[src/rtl/sbox_sched.sv]
// ============================================================================
// Module      : sbox_sched
// Description : Two-requester, round-robin, time-shared DES S-box engine that
//               walks S1..S8 over one 6-bit lookup bus, one S-box per cycle.
// Revision    : 1.0 - initial release
// ============================================================================
`default_nettype none

// Single DES S-box. TABLE holds 64 nibbles in row-major order, entry 0 in
// the top nibble.
module sbox_lut #(
  parameter logic [255:0] TABLE = '0
) (
  input  logic [5:0] i_idx,
  output logic [3:0] o_val
);
  logic [5:0] w_pos;
  logic [7:0] w_bit;

  // Row comes from the outer bits, column from the middle four.
  assign w_pos = {i_idx[5], i_idx[0], i_idx[4:1]};
  assign w_bit = 8'd255 - {w_pos, 2'b00};
  assign o_val = TABLE[w_bit -: 4];
endmodule

module sbox_sched (
  input  logic        i_clk,
  input  logic        i_rst,
  input  logic [1:0]  i_req_valid,
  input  logic [47:0] i_req_data0,
  input  logic [47:0] i_req_data1,
  output logic [1:0]  o_req_ready,
  output logic        o_rsp_valid,
  output logic        o_rsp_id,
  output logic [31:0] o_rsp_data,
  input  logic        i_rsp_ready
);
  typedef enum logic [1:0] {
    S_IDLE = 2'd0,
    S_RUN  = 2'd1,
    S_DONE = 2'd2
  } state_t;

  state_t      r_state;
  state_t      w_state_nxt;
  logic [2:0]  r_step;
  logic        r_rr;
  logic        r_id;
  logic [47:0] r_op;
  logic [31:0] r_result;

  logic [1:0]  w_grant;
  logic        w_accept;
  logic        w_grant_id;
  logic [5:0]  w_op_base;
  logic [4:0]  w_res_base;
  logic [5:0]  w_idx;
  logic [3:0]  w_sbox [8];
  logic [3:0]  w_nib;

  // Step k reads operand bits 47-6k down and writes result bits 31-4k down.
  assign w_op_base  = 6'd47 - ({1'b0, r_step, 2'b00} + {2'b00, r_step, 1'b0});
  assign w_res_base = 5'd31 - {r_step, 2'b00};
  assign w_idx      = r_op[w_op_base -: 6];
  assign w_nib      = w_sbox[r_step];

  sbox_lut #(.TABLE(256'hE4D12FB83A6C5907_0F74E2D1A6CB9538_41E8D62BFC973A50_FC8249175B3EA06D))
    u_sbox1 (.i_idx(w_idx), .o_val(w_sbox[0]));
  sbox_lut #(.TABLE(256'hF18E6B34972DC05A_3D47F28EC01A69B5_0E7BA4D158C6932F_D8A13F42B67C05E9))
    u_sbox2 (.i_idx(w_idx), .o_val(w_sbox[1]));
  sbox_lut #(.TABLE(256'hA09E63F51DC7B428_D70934A6285ECBF1_D6498F30B12C5AE7_1AD069874FE3B52C))
    u_sbox3 (.i_idx(w_idx), .o_val(w_sbox[2]));
  sbox_lut #(.TABLE(256'h7DE3069A1285BC4F_D8B56F03472C1AE9_A690CB7DF13E5284_3F06A1D8945BC72E))
    u_sbox4 (.i_idx(w_idx), .o_val(w_sbox[3]));
  sbox_lut #(.TABLE(256'h2C417AB6853FD0E9_EB2C47D150FA3986_421BAD78F9C5630E_B8C71E2D6F09A453))
    u_sbox5 (.i_idx(w_idx), .o_val(w_sbox[4]));
  sbox_lut #(.TABLE(256'hC1AF92680D34E75B_AF427C9561DE0B38_9EF528C3704A1DB6_432C95FABE17608D))
    u_sbox6 (.i_idx(w_idx), .o_val(w_sbox[5]));
  sbox_lut #(.TABLE(256'h4B2EF08D3C975A61_D0B7491AE35C2F86_14BDC37EAF680592_6BD814A7950FE23C))
    u_sbox7 (.i_idx(w_idx), .o_val(w_sbox[6]));
  sbox_lut #(.TABLE(256'hD2846FB1A93E50C7_1FD8A374C56B0E92_7B419CE206ADF358_21E74A8DFC90356B))
    u_sbox8 (.i_idx(w_idx), .o_val(w_sbox[7]));

  always_comb begin
    w_state_nxt = r_state;
    w_grant     = 2'b00;
    case (r_state)
      S_IDLE: begin
        if (&i_req_valid) w_grant = r_rr ? 2'b10 : 2'b01;
        else              w_grant = i_req_valid;
        if (|i_req_valid) w_state_nxt = S_RUN;
      end
      S_RUN: begin
        if (r_step == 3'd7) w_state_nxt = S_DONE;
      end
      S_DONE: begin
        if (i_rsp_ready) w_state_nxt = S_IDLE;
      end
      default: w_state_nxt = S_IDLE;
    endcase
  end

  assign w_accept   = |w_grant;
  assign w_grant_id = w_grant[1];

  always_ff @(posedge i_clk) begin
    if (i_rst) begin
      r_state  <= S_IDLE;
      r_step   <= 3'd0;
      r_rr     <= 1'b0;
      r_id     <= 1'b0;
      r_op     <= 48'd0;
      r_result <= 32'd0;
    end else begin
      r_state <= w_state_nxt;
      if (w_accept) begin
        r_op     <= w_grant_id ? i_req_data1 : i_req_data0;
        r_id     <= w_grant_id;
        r_result <= 32'd0;
        r_step   <= 3'd0;
        r_rr     <= ~w_grant_id;
      end else if (r_state == S_RUN) begin
        r_result[w_res_base -: 4] <= w_nib;
        if (r_step != 3'd7) r_step <= r_step + 3'd1;
      end
    end
  end

  assign o_req_ready = w_grant;
  assign o_rsp_valid = (r_state == S_DONE);
  assign o_rsp_id    = r_id;
  assign o_rsp_data  = r_result;
endmodule

`default_nettype wire
[config.mk]
export PLATFORM = ihp-sg13g2
export DESIGN_NAME = sbox_sched
export DESIGN_NICKNAME = d
export VERILOG_FILES = /design/src/rtl/sbox_sched.sv
export SDC_FILE = /design/constraint.sdc
export NUM_CORES = 1
export LEC_CHECK = 0
export ABC_AREA = 0
export BUFFER_PORTS_ARGS = -buffer_cell sg13g2_buf_2
export CAP_MARGIN = 30
export CORE_MARGIN = 25
export CORE_UTILIZATION = 50
export DETAILED_ROUTE_END_ITERATION = 16
export PLACE_DENSITY_LB_ADDON = 0.3
export SKIP_CTS_REPAIR_TIMING = 1
export SLEW_MARGIN = 20
export SYNTH_ARGS = -nofsm -noshare
export SYNTH_HDL_FRONTEND = slang
export SYNTH_HIERARCHICAL = 1
export SYNTH_SLANG_ARGS = --single-unit
[constraint.sdc]
create_clock -name i_clk -period 6.44 [get_ports i_clk]
set_clock_uncertainty 0.15 [all_clocks]
set_input_delay 1.288 -clock i_clk [delete_from_list [all_inputs] [get_ports i_clk]]
set_output_delay 1.288 -clock i_clk [all_outputs]
set_load 0.02 [all_outputs]
==> run_results.csv, run 1 <==
group,metric,value,unit
critical_path,crit_required,6.46,ns
yosys,synth_warnings,11,
die,std_cell_rows,49,
worst_hold_path,hold_path_class,"reg -> reg",
timing,max_freq,282,MHz
clocking,clk_pin_slew,0.03,ns
timing,hold_viol,0,
placed_design,dp_hpwl,31900,µm
die,design.die.area,57700,µm²
route,wl,39500,µm
finish,num_antenna_cells,0,
run_status,outcome,"finished, violations left",
route,drt_iter0_markers,543,
timing,min_period,3.55,ns
grt,grt_pass1_wl,62000,µm
finish,drive_gt1_share,12.9,%
route,drt_drc_violations_left,0,
timing,drv_fanout,1,
finish,final_nets,1737,
clocking,cts-htree-levels,4,
grt,antenna_found_initial,0,
die,initial_utilization,51.5,%
critical_path,startpoint_type,"register",
pwr,pwr_density_cell,97.5,nW/µm²
run_status,violations,"max-fanout violations",
pwr,p_leak,1050,nW
clocking,clockBufferDepth,2,
clocking,cts_tree,"built",
placed_design,port_buffers,136,
placed_design,place.gp.congestion,0.578,
critical_path,end_kind,"register",
finish,final_common_cell,"buf_1",
timing,finalSetupViolCount,0,
clocking,cts-root-buf,"buf_8",
critical_path,reg2reg_from,"r_step[1]$_SDFFE_PP0P_",
route,wl_per_cell,24.0,µm
yosys,yosysTopAreaCellShare,23.6,%
timing,slew_viol_final,0,
grt,grt_max_degree,17,
timing,tns,0,ns
timing,tightest_slew,0.527,ns
clocking,cts.sinks,87,
finish,layout_common_cells,"buf_1, o21ai_1, buf_2",
die,die_x,240,µm
yosys,avgSynthCellArea,13.6,µm²
timing,fin_crit_sh,55.1,%
pwr,ir_worst_vdd,0.00187,V
route,viasPerCell,6.27,
yosys,synth.yosys.seq_area_share,23.6,%
worst_hold_path,min-delay-start,"r_op[23]$_SDFFE_PP0P_",
critical_path,startpoint,"r_step[1]$_SDFFE_PP0P_",
yosys,synthTopCellsByArea,"dfrbpq_1, o21ai_1, buf_8",
critical_path,crit_arrival,3.57,ns
grt,grtUsageTotal,8.76,%
timing,relSlewSlack,79.0,%
route,ant_nets,0,
critical_path,critical_path_peak_fanout,8,
route,drtPass1Iterations,5,
run,drv_cap,0,
die,pin_count,137,
die,nWellTaps,0,
timing,fin_worst_hold_slack,0.149,ns
yosys,synth_seq_cells,87,
clocking,cts-buffers-inserted,17,
die,die_h,240,µm
route,vias,10300,
finish,syn_to_final_growth,8.40,%
critical_path,critPathKind,"reg -> reg",
die,coreArea,35100,µm²
clocking,clk_latency,0.30,ns
yosys,yosysUniqueCellTypes,41,
yosys,synth_cells,1332,
timing,rsz0062_at_grt,"no",
yosys,synth_largest_area_cell,"dfrbpq_1",
yosys,syn_area,18100,µm²
grt,gr-total-overflow,0,
grt,grt_pass1_vias,10100,
==> cell usage after synthesis, drive strengths merged <==
| cell | instances |
|---|---|
| a22oi | 78 |
| or2 | 27 |
| a221oi | 43 |
| nand2b | 59 |
| and3 | 9 |
| nand3 | 39 |
| nand2 | 66 |
| buf | 133 |
| nor2b | 57 |
| nor3 | 67 |
| xor2 | 11 |
| xnor2 | 18 |
| and2 | 47 |
| a21o | 34 |
| a21oi | 103 |
| o21ai | 143 |
| nor4 | 41 |
| nand4 | 7 |
| nand3b | 14 |
| or3 | 11 |
| mux4 | 12 |
| inv | 74 |
| nor2 | 118 |
| mux2 | 33 |
| dfrbpq | 87 |
| tiehi | 1 |
==> stage by stage <==
step	std cells	area [µm²]	power, W	utilization (%)	setup WS [ns]
detailed placement	1617	18800	0.00135	53.6	2.92
global route	1643	19600	0.00200	55.9	2.54
global placement	1617	18800	0.00134	53.6	3.01
CTS	1643	19600	0.00191	55.9	2.91
floorplan	1418	18700	0.00130	-	3.28
finish	1643	19600	0.00191	55.9	2.89
==> path summary, 6_finish.rpt <==
check,cells past startpoint,endpoint,slack (ns)
setup reg to reg,20,o_rsp_data[31]$_SDFFE_PP0P_,2.89
hold reg to reg,2,r_op[23]$_SDFFE_PP0P_,0.15
setup / recovery,20,o_rsp_data[31]$_SDFFE_PP0P_,2.89
hold / removal,2,r_op[23]$_SDFFE_PP0P_,0.15
==> area by class of cell <==
class / instances / area, µm²
clock buffer: 17 / 749
clock inverter: 9 / 49.0
sequential: 87 / 4260
inverter: 74 / 434
multi-input combinational: 1037 / 10800
timing repair buffer: 332 / 2660
fill: 2060 / 15500
tie: 87 / 631
==> state kept, by name, summed over array words and instances (netlist names) <==
signal / flops
o_rsp_id: 1
r_step: 3
r_rr: 1
o_rsp_data: 32
r_state: 2
r_op: 48
==> power breakdown <==
group	switching [W]	total, W	internal, W
combinational	0.000332	0.000574	0.000241
sequential	0.0000111	0.000777	0.000766
clock	0.000186	0.000563	0.000376
total	0.000529	0.00191	0.00138
==> critical path: stages, from the launching register on <==
cell and delay (ns):
dfrbpq_1 0.24, buf_1 0.19, buf_1 0.17, buf_1 0.16, buf_1 0.21, mux4_1 0.13, mux2_1 0.20, buf_1 0.18
buf_1 0.20, buf_1 0.18, buf_1 0.16, buf_1 0.17, buf_1 0.17, buf_1 0.17, nand2b_1 0.12, o21ai_1 0.07
a221oi_1 0.16, or3_1 0.12, o21ai_1 0.05, nor4_1 0.16, nor3_1 0.07
==> cell families after synthesis <==
kind of cell	Yosys count	share of synthesized area, %
other	1	0.0401
AO/OA/AOI/OAI	401	22.9
buffers and inverters	207	16.5
XOR/XNOR	29	2.33
AND/OR/NAND/NOR	562	28.8
multiplexers	45	5.84
flip-flops	87	23.6
==> routing by layer <==
| layer | vias up | global-route usage [%] | wire length, µm |
|---|---|---|---|
| Metal1 | 5320 | - | - |
| Metal5 | - | 0 | 0 |
| Metal3 | 312 | 13.9 | 17700 |
| Metal2 | 4662 | 21.9 | 20200 |
| Metal4 | 0 | 0.0823 | 1570 |
Power figures use the tool's default switching activity.
==> run 2: changes to the inputs <==
Clock period 6.44 ns to 3.3 ns, I/O delays scaled along.
==> run 2 against run 1 <==
Net effect:
- sequential share of layout area down 0.22 points
- design area up 1.0%
- critical path type unchanged
- the run still ends with max-fanout violations unresolved
- count of clock-buffer cells in the layout unchanged
==> run_results.csv, run 2 (synthesis gave the netlist of run 1 again) <==
group,metric,value,unit
run_status,outcome,"finished, violations left",
run_status,violations,"max-fanout violations",
critical_path,cp_common_cell,"o21ai_1",
critical_path,reg2reg_slack,0.56,ns
timing,relSlewSlack,76.5,%
critical_path,reg2regPathDepth,14,
finish,layout_common_cells,"buf_1, buf_2, o21ai_1",
finish,regMostFlops,"r_op",
placed_design,dpl-instance-area,19000,µm²
critical_path,r2r-end,"o_rsp_data[31]$_SDFFE_PP0P_",
route,vias,10400,
grt,grt.busiest_layer,"Metal2",
timing,tightest_slew,0.589,ns
die,coreArea,35100,µm²
route,ant_nets,0,
clocking,cts_tree,"built",
timing,rsz0062_at_grt,"no",
pwr,intPower,0.00272,W
critical_path,cpLargestDelayFamily,"compound AO/OA/AOI/OAI gates",
finish,fin_area,19800,µm²
pwr,power.switching,0.00104,W
worst_hold_path,worst_hold_path.endpoint,"r_op[19]$_SDFFE_PP0P_",
grt,grt_pass1_vias,10300,
worst_hold_path,hold_depth,2,
critical_path,max_stage_delay,0.52,ns
critical_path,path_cells,"buf_1 > nand2_1 > o21ai_1 > o21ai_1 > a221oi_1 > buf_4 > buf_1 > or2_1 > nand2_1 > a221oi_1 > or3_1 > o21ai_1 > nor4_1 > nor3_1",
die,initial_utilization,51.5,%
route,viasPerCell,6.27,
timing,slew_viol_final,0,
pwr,power_frac_comb,30.4,%
die,nWellTaps,0,
finish,syn_to_final_growth,9.49,%
route,drt_drc_violations_left,0,
grt,gr-usage-metal4,0.284,%
die,std_cell_rows,49,
grt,grt_pass1_wl,63500,µm
finish,register_area,4260,µm²
critical_path,startpoint_type,"register",
critical_path,crit_required,3.31,ns
critical_path,slowest_stage,"a221oi_1",
pwr,power_switching_share,27.8,%
grt,grtUsagemetal2,22.3,%
critical_path,end_kind,"register",
die,die_x,240,µm
route,wl_per_cell,24.2,µm
pwr,ir_worst_vdd,0.00609,V
route,drtPass1Iterations,5,
placed_design,dp_hpwl,32800,µm
timing,finalSetupViolCount,0,
grt,antenna_found_initial,0,
die,design.die.area,57700,µm²
worst_hold_path,hold_path_class,"reg -> reg",
timing,max_freq,365,MHz
pwr,pwr_density_cell,190,nW/µm²
finish,multiInputGateArea,10800,µm²
die,die_h,240,µm
pwr,seq_power_share,40.3,%
die,pin_count,137,
critical_path,cp_num_cells,14,
timing,tns,0,ns
critical_path,critical_path_peak_fanout,8,
grt,grtUsageTotal,8.99,%
clocking,clk_pin_slew,0.03,ns
pwr,clkPwrFrac,29.2,%
critical_path,crit_buf_inv,3,
route,wl,40300,µm
critical_path,reg2reg_from,"r_step[1]$_SDFFE_PP0P_",
pwr,power,0.00376,W
grt,grt_max_degree,17,
timing,fin_crit_sh,82.9,%
worst_hold_path,min-delay-start,"r_op[19]$_SDFFE_PP0P_",
clocking,cts-buffers-inserted,17,
critical_path,crit_arrival,2.75,ns
finish,largest_register_ffs,48,
grt,use_metal3,14.2,%
pwr,p_leak,1050,nW
clocking,cts-root-buf,"buf_8",
finish,drive_gt1_share,13.8,%
critical_path,critPathKind,"reg -> reg",
route,drt_iter0_markers,758,
grt,gr-total-overflow,0,
clocking,clk_latency,0.30,ns
placed_design,place.gp.congestion,0.574,
run,drv_cap,0,
finish,final_common_cell,"buf_1",
finish,final_nets,1757,
timing,min_period,2.74,ns
clocking,clockBufferDepth,2,
clocking,cts.sinks,87,
timing,hold_viol,0,
placed_design,port_buffers,136,
timing,drv_fanout,1,
clocking,cts-htree-levels,4,
finish,nFillCells,2023,
finish,num_antenna_cells,0,
-- run 2: cell types whose count changed in the layout (fill, tap and decap cells not counted) --
cell   delta
buf_2    +16
buf_1     +2
buf_4     +1
buf_8     +1
-- run 2: worst max-delay path by stage --
stage | from | to | slack, ns
after floorplan | r_step[1]$_SDFFE_PP0P_ | o_rsp_data[14]$_SDFFE_PP0P_ | 0.40
after global placement | r_step[1]$_SDFFE_PP0P_ | o_rsp_data[15]$_SDFFE_PP0P_ | 0.65
after detailed placement | r_step[1]$_SDFFE_PP0P_ | o_rsp_data[31]$_SDFFE_PP0P_ | 0.58
after CTS | r_step[1]$_SDFFE_PP0P_ | o_rsp_data[31]$_SDFFE_PP0P_ | 0.54
after global routing | r_step[1]$_SDFFE_PP0P_ | o_rsp_data[31]$_SDFFE_PP0P_ | 0.25
final | r_step[1]$_SDFFE_PP0P_ | o_rsp_data[31]$_SDFFE_PP0P_ | 0.56
-- run 2: final cells by class --
cell class	instances	share of cell area [%]
Multi-Input combinational cell	1037	54.7
Clock inverter	9	0.247
Clock buffer	17	3.78
Sequential cell	87	21.5
Timing Repair Buffer	352	14.4
Tie cell	87	3.19
Inverter	74	2.19
-- run 2: worst register-to-register path, stage by stage, from the launching register on --
cell and delay [ns]:
dfrbpq_1 0.24, buf_1 0.21, nand2_1 0.09, o21ai_1 0.06, o21ai_1 0.09, a221oi_1 0.52, buf_4 0.27, buf_1 0.17
or2_1 0.18, nand2_1 0.07, a221oi_1 0.14, or3_1 0.13, o21ai_1 0.06, nor4_1 0.16, nor3_1 0.07
-- run 2: layer usage --
metal / up-vias / wire length, µm / part of all wire [%]
Metal3: 309 / 17700 / 44
Metal4: 4 / 1850 / 4.6
Metal2: 4743 / 20700 / 51
Metal5: - / 17 / 0.042
Metal1: 5367 / - / -
-- run 2: metrics by stage --
step / util [%] / std cells / setup slack [ns] / hold WS, ns
floorplan: - / 1418 / 0.399 / 0.126
global placement: 54.2 / 1637 / 0.647 / 0.139
detailed placement: 54.2 / 1637 / 0.582 / 0.143
CTS: 56.4 / 1663 / 0.543 / 0.153
global route: 56.4 / 1663 / 0.249 / 0.169
finish: 56.4 / 1663 / 0.564 / 0.149
-- run 2: power groups by stage --
stage / clock, W / combinational (W) / sequential, W
final: 0.00110 / 0.00114 / 0.00152
after global routing: 0.00116 / 0.00126 / 0.00152
after CTS: 0.00112 / 0.00113 / 0.00152
after detailed placement: 0 / 0.00112 / 0.00153
after global placement: 0 / 0.00111 / 0.00153
after floorplan: 0 / 0.00101 / 0.00152
